### config.mk
export PLATFORM = asap7
export DESIGN_NAME = fix_seq_validator
export DESIGN_NICKNAME = d
export VERILOG_FILES = /design/src/rtl/fix_seq_validator.sv
export SDC_FILE = /design/constraint.sdc
export NUM_CORES = 1
export LEC_CHECK = 0
export BUFFER_PORTS_ARGS = -buffer_cell BUFx3_ASAP7_75t_R
export CORE_ASPECT_RATIO = 1.25
export CORE_MARGIN = 2
export CORE_UTILIZATION = 55
export CORNER = BC
export CTS_CLUSTER_DIAMETER = 10
export DETAILED_ROUTE_END_ITERATION = 8
export PLACE_DENSITY = 0.71
export SYNTH_ARGS = -nofsm -noshare
export SYNTH_HDL_FRONTEND = slang
export SYNTH_SLANG_ARGS = --single-unit
### constraint.sdc
# times in ps, capacitances in fF
create_clock -name clk -period 623 [get_ports clk]
set_input_delay 62.3 -clock clk [delete_from_list [all_inputs] [get_ports clk]]
set_output_delay 62.3 -clock clk [all_outputs]
set_load 5 [all_outputs]
### src/rtl/fix_seq_validator.sv
// fix_seq_validator
// Checks each parsed FIX header against a per-host expected-sequence table
// and emits the new_message/validity/type/connected_host strobe consumed by
// session_manager. The table advances only on session_manager feedback
// (update_seq_i) or on logon sequence resets (seq_reset_i).
module fix_seq_validator #(
  parameter int NUM_HOSTS = 10,
  parameter int HOST_W    = 4,
  parameter int SEQ_W     = 16
) (
  input  logic                 clk,
  input  logic                 rst,
  input  logic                 msg_valid_i,
  output logic                 msg_ready_o,
  input  logic [HOST_W-1:0]    msg_host_i,
  input  logic [SEQ_W-1:0]     msg_seqnum_i,
  input  logic [2:0]           msg_type_i,
  input  logic                 msg_possdup_i,
  input  logic                 checksum_ok_i,
  input  logic                 bodylen_ok_i,
  input  logic                 update_seq_i,
  input  logic [NUM_HOSTS-1:0] update_loc_i,
  input  logic                 seq_reset_i,
  input  logic [NUM_HOSTS-1:0] seq_reset_loc_i,
  output logic                 new_message_o,
  output logic [2:0]           validity_o,
  output logic [2:0]           type_o,
  output logic [NUM_HOSTS-1:0] connected_host_o,
  output logic [SEQ_W-1:0]     expected_seq_o
);

  localparam logic [SEQ_W-1:0] SEQ_ONE = SEQ_W'(1);

  typedef enum logic [1:0] {IDLE, CHECK, EMIT} state_t;

  state_t              state_reg;
  logic [HOST_W-1:0]   host_reg;
  logic [SEQ_W-1:0]    seq_reg;
  logic [2:0]          type_reg;
  logic                possdup_reg;
  logic                csum_ok_reg;
  logic                blen_ok_reg;

  logic [NUM_HOSTS-1:0] host_onehot;
  logic [SEQ_W-1:0]     entry_fwd [NUM_HOSTS];
  logic [SEQ_W-1:0]     fwd_seq;
  logic [2:0]           verdict_next;

  // Per-host expected-sequence entries; the next-state value doubles as the
  // forwarded value so a same-cycle update is visible to the CHECK compare.
  for (genvar gi = 0; gi < NUM_HOSTS; gi++) begin : g_entry
    logic [SEQ_W-1:0] entry_reg;
    logic [SEQ_W-1:0] entry_next;

    // Reset beats update; the counter skips 0 when it wraps.
    always_comb begin
      entry_next = entry_reg;
      if (seq_reset_i && seq_reset_loc_i[gi]) begin
        entry_next = SEQ_ONE;
      end else if (update_seq_i && update_loc_i[gi]) begin
        entry_next = (entry_reg == '1) ? SEQ_ONE : entry_reg + SEQ_ONE;
      end
    end

    // Table storage, all entries restart at sequence 1.
    always_ff @(posedge clk or negedge rst) begin
      if (!rst) entry_reg <= SEQ_ONE;
      else      entry_reg <= entry_next;
    end

    assign entry_fwd[gi]   = entry_next;
    assign host_onehot[gi] = (32'(host_reg) == gi);
  end

  // Select the forwarded entry of the captured host (zero if out of range).
  always_comb begin
    fwd_seq = '0;
    for (int i = 0; i < NUM_HOSTS; i++) begin
      if (host_onehot[i]) fwd_seq = fwd_seq | entry_fwd[i];
    end
  end

  // Verdict priority: bad host, checksum, bodylen, gap, fatal low, dup, ok.
  always_comb begin
    verdict_next = 3'd0;
    if (host_onehot == '0)                   verdict_next = 3'd6;
    else if (!csum_ok_reg)                   verdict_next = 3'd1;
    else if (!blen_ok_reg)                   verdict_next = 3'd2;
    else if (seq_reg > fwd_seq)              verdict_next = 3'd3;
    else if (seq_reg < fwd_seq && !possdup_reg) verdict_next = 3'd4;
    else if (seq_reg < fwd_seq)              verdict_next = 3'd5;
  end

  // Accept / check / emit sequencer with registered handshake and outputs.
  always_ff @(posedge clk or negedge rst) begin
    if (!rst) begin
      state_reg        <= IDLE;
      msg_ready_o      <= 1'b1;
      new_message_o    <= 1'b0;
      validity_o       <= 3'd0;
      type_o           <= 3'd0;
      connected_host_o <= '0;
      expected_seq_o   <= '0;
      host_reg         <= '0;
      seq_reg          <= '0;
      type_reg         <= 3'd0;
      possdup_reg      <= 1'b0;
      csum_ok_reg      <= 1'b0;
      blen_ok_reg      <= 1'b0;
    end else begin
      case (state_reg)
        IDLE: begin
          new_message_o <= 1'b0;
          if (msg_valid_i) begin
            host_reg    <= msg_host_i;
            seq_reg     <= msg_seqnum_i;
            type_reg    <= msg_type_i;
            possdup_reg <= msg_possdup_i;
            csum_ok_reg <= checksum_ok_i;
            blen_ok_reg <= bodylen_ok_i;
            msg_ready_o <= 1'b0;
            state_reg   <= CHECK;
          end
        end
        CHECK: begin
          validity_o       <= verdict_next;
          type_o           <= type_reg;
          connected_host_o <= host_onehot;
          expected_seq_o   <= fwd_seq;
          new_message_o    <= 1'b1;
          state_reg        <= EMIT;
        end
        EMIT: begin
          new_message_o <= 1'b0;
          msg_ready_o   <= 1'b1;
          state_reg     <= IDLE;
        end
        default: begin
          new_message_o <= 1'b0;
          msg_ready_o   <= 1'b1;
          state_reg     <= IDLE;
        end
      endcase
    end
  end

endmodule

==> key figures, run 1 <==
Yosys
  • Yosys reg bits: 222
  • Most area-consuming cells after synthesis: DFFASRHQNx1, AND3x1, AND2x2
  • Yosys warns: 1
  • Synth top cells by count: DFFASRHQNx1, AND3x1, AND2x2
  • Sequential area share after synthesis: 0.417
  • Unique masters post-synth: 43
  • Mapped Cells: 1366
  • Fraction of registers with async set or reset after synthesis: 1.00
  • Synthesized area: 202 um2
  • Top-count cell post-synth: DFFASRHQNx1
  • Post-synthesis average cell area: 0.148 um2
  • Synth area leader: DFFASRHQNx1
  • Commonest register cell after synthesis: DFFASRHQNx1
  • Area share of the leading cell type in the synthesized netlist: 0.417

Floorplan
  • Die X: 21.1 um
  • Row cnt: 78
  • Io pins: 85
  • Die ar.: 537 um2
  • Height of the die: 25.4 um
  • Initial Util: 0.562
  • Core area: 359 um2

Timing
  • Count of pins over their slew limit: 23
  • Setup TNS Final: 0 ps
  • Final hold vios: 0
  • Final setup violating endpoints: 0
  • Max Freq: 2.28 GHz
  • Tmin final: 439 ps
  • Slew at the pin closest to its max-slew limit: 339 ps
  • Rel. slew slack: -0.0605
  • Final period utilization: 0.705
  • Unrepaired setup endpoints after global routing: no
  • Layout Skew: 5.94 ps

Clocking
  • Total CTS buffers: 27
  • CTS tree: done
  • Post-CTS sizing: 0
  • Clock latency at the later pin of the worst-skew pair: 75 ps
  • Clock Path Buffers: 3
  • Clock slew at reported path FFs: 12 ps
  • Clk sink count: 222
  • CTS H-tree depth: 1
  • CTS Root Cell: BUFx4

Min path
  • HP Class: in2async

Place
  • Port bufs: 84
  • RePlAce Congestion: 0.626
  • Detailed placement HPWL: 4030 um

GRT
  • First-pass GRT wire length: 7690 um
  • Most Crowded Layer GR: M2
  • M4 Usage GRT: 0.0305
  • GRT Util Overall: 0.113
  • Global routing usage on M3: 0.241
  • Largest net degree at the start of global routing: 92
  • Overflow left after global routing: 0
  • Vias in the first global route: 12900
  • M2 usage: 0.251

Power and ir drop
  • Lkg Pwr: 115 nW
  • Pwr Total: 1.47 mW
  • Switching Share: 0.359
  • Power per cell area: 6450 mW/mm2
  • Sw Pwr: 529 uW
  • Maximum vdd drop: 2600 uV
  • Reg power frac: 0.351
  • Clock network power share: 0.342
  • Combinational power share: 0.308
  • Internal power of the cells: 942 uW

Critical path
  • Crit path max fanout: 15
  • Worst Path Class, Setup: reg2reg
  • CP required: 679 ps
  • Endpoint class of the critical path: flip-flop
  • CP Launch Type: flip-flop
  • Critical path arrival: 496 ps

Layout
  • Number of flip-flops in the largest register: 160
  • Nets: 1718
  • Diode count: 0
  • # fillers: 1911
  • Share of layout cells above drive strength 1: 0.287
  • Layout Area Growth over Synthesis: 13.1%

Route
  • Via count: 15000
  • Post-route DRC violation count: 0
  • DRT antenna net count: 0
  • Post-Route WL: 5200 um
  • Detailed Routing Iterations Pass 1: 7
  • Avg WL per Cell: 2.83 um
  • Vias per cell: 8.16
  • Initial drt markers: 349

Run status
  • Failing checks: max-slew violations
  • Status: finished with violations

Run
  • Max Cap Viol: 0
[cell type report]
class | count | area, um2 | share of cell area
tie | 222 | 9.71 | 0.0426
timing repair buffer | 114 | 9.71 | 0.0426
sequential | 222 | 84.2 | 0.369
inverter | 89 | 3.89 | 0.0171
clock inverter | 5 | 0.394 | 0.00173
multi-input combinational | 991 | 109 | 0.476
tap | 156 | 4.55 | 0.0199
clock buffer | 41 | 7.06 | 0.0309
[layer usage]
metal / wire length [um] / vias up / part of all wire
M1: - / 5312 / -
M2: 1730 / 8468 / 0.33
M3: 2650 / 1125 / 0.51
M4: 670 / 114 / 0.13
M5: 154 / 0 / 0.030
M6: 0 / 0 / 0
M7: 0 / - / 0
[repair_timing]
item,4_1_cts,5_1_grt
hold endpoints to repair,27,0
setup endpoints to repair,0,0
setup buffers,0,0
hold buffers,27,0
[stage by stage]
stage / setup WS [ps] / utilization / cell area, um2 / hold WS (ps) / instances
5_1_grt: 179 / 0.635 / 228 / 1.75 / 1840
4_1_cts: 195 / 0.635 / 228 / 4.42 / 1840
3_3_place_gp: 181 / 0.609 / 219 / 38.7 / 1767
6_report: 184 / 0.635 / 228 / 0.927 / 1840
3_5_place_dp: 174 / 0.609 / 219 / 38.8 / 1767
2_1_floorplan: 225 / - / 211 / 36.5 / 1587
[power groups by stage]
| stage | clock network, mW | registers [mW] | logic (mW) |
|---|---|---|---|
| after floorplan | 0 | 0.499 | 0.365 |
| after global placement | 0 | 0.522 | 0.445 |
| after detailed placement | 0 | 0.523 | 0.447 |
| after CTS | 0.505 | 0.515 | 0.452 |
| after global routing | 0.525 | 0.520 | 0.470 |
| final | 0.503 | 0.516 | 0.453 |
[path summary, 6_finish.rpt]
| path | endpoint | slack [ps] | from | cells past startpoint |
|---|---|---|---|---|
| worst min-delay path | seq_reg[10]$_DFFE_PN0P_ | 0.9 | rst | 1 |
| max in group asynchronous | g_entry[9].entry_reg[0]$_DFF_PN1_ | 425 | rst | 2 |
| worst max-delay path | validity_o[1]$_DFFE_PN0P_ | 184 | host_reg[2]$_DFFE_PN0P_ | 12 |
| worst min register to register | validity_o[2]$_DFFE_PN0P_ | 39 | validity_o[2]$_DFFE_PN0P_ | 1 |
| worst max register to register | validity_o[1]$_DFFE_PN0P_ | 184 | host_reg[2]$_DFFE_PN0P_ | 12 |
| min in group clk | g_entry[4].entry_reg[12]$_DFF_PN0_ | 6 | seq_reset_loc_i[4] | 3 |
[kinds of logic after synthesis]
| logic type | synth area share |
|---|---|
| simple gates | 0.324 |
| fa+ha+maj | 0.00260 |
| xor+xnor | 0.0660 |
| compound gates | 0.146 |
| flops | 0.417 |
| other cells | 0.000217 |
| buf+inv | 0.0441 |
[cells in the final DEF (no fill, tap or decap), drive strengths merged, types with 5 or more instances in the layout]
cell       count
XOR2          50
OR5           39
NOR2          63
OR3           82
AO21          56
BUF          155
AND5          10
AO221         10
NOR3          28
AOI21          8
OA31          13
AOI22          5
OA21          26
INV           94
OR4           91
AO32          15
OA211         14
AOI211         5
AND3         115
OAI21         52
AND2         112
AO31          15
AND4          26
DFFASRHQN    222
TIEHI        222
NAND2         54
OR2           41
NAND3         13
XNOR2         33
[critical path: stages (launching register included)]
cell,delay (ps)
DFFASRHQNx1,81
INVx1,51
AND4x1,43
NAND3x1,27
AND4x1,27
AND3x1,29
XNOR2x2,31
OR4x1,26
OA211x2,27
AO221x1,22
AO22x2,22
OA21x2,18
AOI211x1,10
Note: power is estimated with default switching activity, not from simulation.
==> run 2: changes to the inputs <==
--- a/config.mk
+++ b/config.mk
@@ -12,7 +12,7 @@
 export CORNER = BC
 export CTS_CLUSTER_DIAMETER = 10
 export DETAILED_ROUTE_END_ITERATION = 8
-export PLACE_DENSITY = 0.71
+export PLACE_DENSITY = 0.74
 export SYNTH_ARGS = -nofsm -noshare
 export SYNTH_HDL_FRONTEND = slang
 export SYNTH_SLANG_ARGS = --single-unit
==> constraint.sdc (replaced) <==
# times in ps, capacitances in fF
create_clock -name clk -period 400 [get_ports clk]
set_input_delay 40 -clock clk [delete_from_list [all_inputs] [get_ports clk]]
set_output_delay 40 -clock clk [all_outputs]
set_load 5 [all_outputs]
==> run 2 against run 1 <==
  * The flow now finishes without violations
  * Die area unchanged
  * Non-clock buffer count increased by 172
  * Total power increased by 59%
==> key figures, run 2 (synthesis gave the netlist of run 1 again) <==
Critical path
  • CP max stage delay: 50 ps (-31 ps)
  • Crit path max fanout: 6 (-9)
  • Critical path arrival: 452 ps (-44 ps)
  • Capture point of the worst path: validity_o[0]$_DFFE_PN0P_
  • Reg2Reg Setup Slack: 6 ps (-177 ps)
  • Worst r2r src: g_entry[1].entry_reg[3]$_DFF_PN0_
  • CP Depth: 12 (unchanged)
  • Slowest stage cell, crit path: DFFASRHQNx1
  • CP cell instances: OR4x1 -> OR5x1 -> OR3x1 -> OR3x1 -> AO32x1 -> OR4x1 -> OR2x2 -> OA211x2 -> OR3x1 -> AO22x2 -> NAND2x1 -> AO221x1
  • WP buf/inv: 0 (-1)
  • CP Launch Type: flip-flop
  • Crit path launch: g_entry[1].entry_reg[3]$_DFF_PN0_
  • CP required: 458 ps (-221 ps)
  • CP most frequent cell: OR3x1
  • Endpoint class of the critical path: flip-flop
  • Worst Path Class, Setup: reg2reg
  • Top cell family by delay on the critical path: simple AND/OR/NAND/NOR gates
  • R2R depth: 12 (unchanged)
  • FF-to-FF End: validity_o[0]$_DFFE_PN0P_

Timing
  • Slew at the pin closest to its max-slew limit: 290 ps (-49.3 ps)
  • Tmin final: 394 ps (-45.6 ps)
  • Final hold vios: 0 (unchanged)
  • Final period utilization: 0.984 (+0.279)
  • Unrepaired setup endpoints after global routing: no
  • Rel. slew slack: 0.0937 (+0.154)
  • Max Freq: 2.54 GHz (+12%)
  • Setup TNS Final: 0 ps (unchanged)
  • Count of pins over their slew limit: 0 (-100%)
  • Final setup violating endpoints: 0 (unchanged)
  • Layout Skew: 5.91 ps (-0.0341 ps)

Floorplan
  • Die X: 21.1 um (unchanged)
  • Height of the die: 25.4 um (unchanged)
  • Row cnt: 78 (unchanged)
  • Io pins: 85 (unchanged)
  • Initial Util: 0.562 (unchanged)
  • Core area: 359 um2 (unchanged)
  • Die ar.: 537 um2 (unchanged)

Clocking
  • Post-CTS Hold Buffers: 90 (+230%)
  • CTS Root Cell: BUFx4
  • Postcts setup bufs: 0 (unchanged)
  • CTS H-tree depth: 1 (unchanged)
  • Clk sink count: 222 (unchanged)
  • Total CTS buffers: 26 (-3.7%)
  • Clock Path Buffers: 3 (unchanged)
  • Clock slew at reported path FFs: 13 ps (about the same)
  • CTS tree: done
  • Post-CTS sizing: 0 (unchanged)
  • Clock latency at the later pin of the worst-skew pair: 76 ps (about the same)

Place
  • Port bufs: 84 (unchanged)
  • Detailed placement HPWL: 4190 um (+4.1%)
  • RePlAce Congestion: 0.654 (+4.4%)

Route
  • Avg WL per Cell: 2.70 um (-4.5%)
  • Detailed Routing Iterations Pass 1: 4 (-3)
  • Vias per cell: 7.92 (-3.0%)
  • DRT antenna net count: 0 (unchanged)
  • Via count: 15900 (+6.2%)
  • Post-Route WL: 5440 um (+4.4%)
  • Initial drt markers: 488 (+40%)
  • Post-route DRC violation count: 0 (unchanged)

Layout
  • Share of layout cells above drive strength 1: 0.353 (+0.0659)
  • Area occupied by registers: 84.2 um2 (unchanged)
  • Number of flip-flops in the largest register: 160 (unchanged)
  • Diode count: 0 (unchanged)
  • Layout Area Growth over Synthesis: 19.8%
  • # fillers: 1779 (-6.9%)
  • Commonest cells after routing, fill and taps aside: DFFASRHQNx1, TIEHIx1, BUFx3, AND3x1, BUFx2
  • Nets: 1889 (+10%)
  • Multi-input logic area: 109 um2 (about the same)

Power and ir drop
  • Lkg Pwr: 129 nW (+12%)
  • Power per cell area: 9650 mW/mm2 (+50%)
  • Pwr Total: 2.33 mW (+59%)
  • Maximum vdd drop: 3250 uV (+25%)

GRT
  • Largest net degree at the start of global routing: 85 (-7.6%)
  • GRT Util Overall: 0.117 (+0.00468)
  • Overflow left after global routing: 0 (unchanged)
  • First-pass GRT wire length: 8040 um (+4.6%)
  • Vias in the first global route: 13800 (+7.2%)

Min path
  • HP Class: in2reg

Run status
  • Status: complete, no violations

Run
  • Max Cap Viol: 0 (unchanged)
==> run 2: cell count changes in the layout (fill, tap and decap cells not counted) <==
cell	delta
INVx5	-1
AND3x1	+1
AND3x2	-1
BUFx2	+83
BUFx6f	+3
INVx3	-4
BUFx3	+96
BUFx12	-3
BUFx8	-1
==> run 2: worst min-delay path by stage <==
stage / slack, ps / from / endpoint / cells past startpoint
6_report: 5 / seq_reset_loc_i[6] / g_entry[6].entry_reg[5]$_DFF_PN0_ / 4
4_1_cts: 0.04 / checksum_ok_i / csum_ok_reg$_DFFE_PN0P_ / 4
5_1_grt: 0.4 / seq_reset_loc_i[3] / g_entry[3].entry_reg[6]$_DFF_PN0_ / 4
2_1_floorplan: 14 / rst / g_entry[0].entry_reg[0]$_DFF_PN1_ / 0
3_3_place_gp: 39 / validity_o[2]$_DFFE_PN0P_ / validity_o[2]$_DFFE_PN0P_ / 1
3_5_place_dp: 39 / validity_o[2]$_DFFE_PN0P_ / validity_o[2]$_DFFE_PN0P_ / 1
==> run 2: routing by layer <==
metal  part of all wire  GRT usage  routed length (um)
M2                 0.32      0.256                1750
M3                 0.53      0.264                2890
M4                 0.12     0.0237                 642
M5                0.027     0.0233                 148
M6                    0          0                   0
M7                    0          0                   0
==> run 2: power breakdown <==
group / switching, mW / internal [mW] / leakage (nW)
sequential: 0.0791 / 0.693 / 23.4
combinational: 0.456 / 0.372 / 99.3
clock: 0.303 / 0.430 / 5.82
==> run 2: metrics by stage <==
stage                     instances  worst slack (ps)  instance area, um2  hold slack (ps)  utilization
after floorplan                1587              17.0                 211             14.2            -
after global placement         1866              15.0                 228             38.5        0.633
final                          2013              6.27                 242             4.92        0.673
after detailed placement       1866              11.1                 228             38.7        0.633
after global routing           2013             0.503                 242            0.445        0.673
after CTS                      2003              10.6                 241           0.0354        0.671
==> run 2: area by class of cell <==
cell class                      instances  area share
Multi-Input combinational cell        991       0.450
Sequential cell                       222       0.348
Timing Repair Buffer                  286      0.0987
Tie cell                              222      0.0402
Clock buffer                           47      0.0286
Tap cell                              156      0.0188
Inverter                               89      0.0161
==> run 2: worst min-delay path, delay by kind of cell <==
kind                   cells  cell delay [ps]
buffers and inverters      2               22
AOI/OAI and AO/OA          1                8
and+or+nand+nor            1               19
==> run 3: changes to the inputs <==
--- a/config.mk
+++ b/config.mk
@@ -6,13 +6,14 @@
 export NUM_CORES = 1
 export LEC_CHECK = 0
 export BUFFER_PORTS_ARGS = -buffer_cell BUFx3_ASAP7_75t_R
-export CORE_ASPECT_RATIO = 1.25
+export CORE_ASPECT_RATIO = 0.5
 export CORE_MARGIN = 2
 export CORE_UTILIZATION = 55
 export CORNER = BC
 export CTS_CLUSTER_DIAMETER = 10
 export DETAILED_ROUTE_END_ITERATION = 8
 export PLACE_DENSITY = 0.74
+export SLEW_MARGIN = 0
 export SYNTH_ARGS = -nofsm -noshare
 export SYNTH_HDL_FRONTEND = slang
 export SYNTH_SLANG_ARGS = --single-unit
==> run 3 against run 2 <==
  * The run now ends with negative hold slack unresolved
  * First-iteration DRC count up 10%
  * Hold slack worse by 5.0 ps
  * Maximum frequency down 0.49%
  * Flip-flop and latch count unchanged
  * Sequential share of layout area up 0.97 points
  * Critical path type unchanged
  * Critical endpoint is now validity_o[1]$_DFFE_PN0P_
==> key figures, run 3 (synthesis gave the netlist of run 1 again) <==
Route
  • Detailed Routing Iterations Pass 1: 4 (unchanged)
  • Initial drt markers: 539 (+10%)
  • DRT antenna net count: 0 (unchanged)
  • Post-route DRC violation count: 0 (unchanged)
  • Post-Route WL: 5430 um (-0.18%)
  • Via count: 15800 (-0.66%)
  • Avg WL per Cell: 2.85 um (+5.5%)
  • Vias per cell: 8.32 (+5.0%)

Power and ir drop
  • Power per cell area: 9300 mW/mm2 (-3.6%)
  • Lkg Pwr: 125 nW (-2.6%)
  • Pwr Total: 2.19 mW (-6.2%)
  • Maximum vdd drop: 7200 uV (+120%)

Timing
  • Setup WS post-layout: 4.35 ps (-1.92 ps)
  • Layout Skew: 7.23 ps (+1.32 ps)
  • Unrepaired setup endpoints after global routing: no
  • Rel. slew slack: 0.407 (+0.313)
  • Count of pins over their slew limit: 0 (unchanged)
  • Slew at the pin closest to its max-slew limit: 190 ps (-100 ps)
  • Max Freq: 2.53 GHz (-0.49%)
  • Final setup violating endpoints: 0 (unchanged)
  • Final hold vios: 1 (+1)
  • Final period utilization: 0.989 (+0.00480)
  • Setup TNS Final: 0 ps (unchanged)
  • Tmin final: 396 ps (+1.92 ps)
  • WHS: -0.0654 ps (-4.98 ps)

Critical path
  • CP required: 447 ps (-11 ps)
  • Worst Path Class, Setup: reg2reg
  • CP Launch Type: flip-flop
  • Critical path arrival: 443 ps (-10 ps)
  • Crit path max fanout: 7 (+1)
  • Endpoint class of the critical path: flip-flop

Floorplan
  • Row cnt: 49 (-37%)
  • Core area: 357 um2 (-0.60%)
  • Die ar.: 545 um2 (+1.6%)
  • Height of the die: 17.5 um (-31%)
  • Die X: 31.1 um (+47%)
  • Io pins: 85 (unchanged)
  • Initial Util: 0.565 (+0.00339)

Place
  • Dpl ws: 7.26 ps (-3.83 ps)
  • Port bufs: 84 (unchanged)
  • RePlAce Congestion: 0.668 (+2.1%)
  • Number of instances in the placed design: 1821 (-2.4%)
  • Detailed placement HPWL: 4260 um (+1.7%)

Layout
  • Final Util: 0.659 (-0.0143)
  • Number of flip-flops in the largest register: 160 (unchanged)
  • Layout Area Growth over Synthesis: 16.6%
  • Nets: 1826 (-3.3%)
  • Non-filler cells, final: 1904 (-5.4%)
  • Share of layout cells above drive strength 1: 0.326 (-0.0271)
  • Commonest cells after routing, fill and taps aside: DFFASRHQNx1, TIEHIx1, BUFx3, AND3x1, AND2x2
  • Diode count: 0 (unchanged)

GRT
  • Largest net degree at the start of global routing: 87 (+2.4%)
  • First-pass GRT wire length: 7960 um (-0.96%)
  • Overflow left after global routing: 0 (unchanged)
  • Vias in the first global route: 13800 (-0.029%)
  • GRT Util Overall: 0.116 (-0.00156)

Clocking
  • CTS H-tree depth: 1 (unchanged)
  • Clock Path Buffers: 3 (unchanged)
  • Total CTS buffers: 13 (-50%)
  • Clock slew at reported path FFs: 20 ps (+7 ps)
  • Post-CTS sizing: 0 (unchanged)
  • Clock latency at the later pin of the worst-skew pair: 64 ps (-12 ps)
  • CTS Root Cell: BUFx8
  • CTS tree: done
  • Clk sink count: 222 (unchanged)

Run status
  • Failing checks: negative hold slack
  • Status: finished with violations

Min path
  • HP Class: in2reg

Run
  • Max Cap Viol: 0 (unchanged)
[run 3: metal layers]
| metal | GRT usage | up-vias | wire [um] |
|---|---|---|---|
| M7 | 0 | - | 0 |
| M3 | 0.222 | 1431 | 2490 |
| M5 | 0.0184 | 7 | 142 |
| M2 | 0.277 | 8744 | 1790 |
| M1 | - | 5517 | - |
| M4 | 0.0484 | 142 | 992 |
| M6 | 0 | 0 | 12 |
[run 3: metrics by stage]
step | instance area [um2] | hold WS (ps)
final | 235 | -0.0654
after global routing | 235 | 0.0796
after CTS | 234 | 0.163
after detailed placement | 225 | 39.2
after global placement | 225 | 38.7
after floorplan | 211 | 14.2
[run 3: power by group]
group          total (mW)  switching, mW  internal, mW  leakage (nW)
registers           0.771         0.0808         0.690          23.4
clock network       0.627          0.305         0.322          4.76
logic               0.791          0.445         0.347          97.0
[run 3: final cells by class]
| cell class | instances | area (um2) |
|---|---|---|
| fillers | 1808 | 122 |
| multi-input cells | 991 | 109 |
| flip-flops and latches | 222 | 84.2 |
| repair buffers | 236 | 20.1 |
| tie cells | 222 | 9.71 |
| clock buffers | 18 | 4.52 |
| inverters | 89 | 3.89 |
| well taps | 123 | 3.59 |
| clock inverters | 3 | 0.569 |
[run 3: path summary, 6_finish.rpt]
kind	slack, ps	cells after the start	to	from
setup / recovery	4	12	validity_o[1]$_DFFE_PN0P_	g_entry[9].entry_reg[3]$_DFF_PN0_
hold / removal	-0.07	3	seq_reg[4]$_DFFE_PN0P_	msg_seqnum_i[4]
setup reg to reg	4	12	validity_o[1]$_DFFE_PN0P_	g_entry[9].entry_reg[3]$_DFF_PN0_
hold reg to reg	39	1	validity_o[2]$_DFFE_PN0P_	validity_o[2]$_DFFE_PN0P_
max in group asynchronous	294	5	g_entry[1].entry_reg[12]$_DFF_PN0_	rst
min in group asynchronous	3	3	g_entry[6].entry_reg[7]$_DFF_PN0_	rst
[run 3: repair_timing]
action                     4_1_cts  5_1_grt
setup endpoints to repair        0        2
setup buffers                    0        2
hold endpoints to repair        31       30
hold buffers                    53        6
[run 3: critical path, cell delays in order (launching register included)]
cell         delay, ps
DFFASRHQNx1         47
OR4x1               42
OR5x1               39
OR4x1               29
XOR2x2              20
AO32x1              24
AO221x1             24
OR3x1               33
XNOR2x1             21
OR5x1               41
AO22x2              25
OA21x2              18
AOI211x1            10
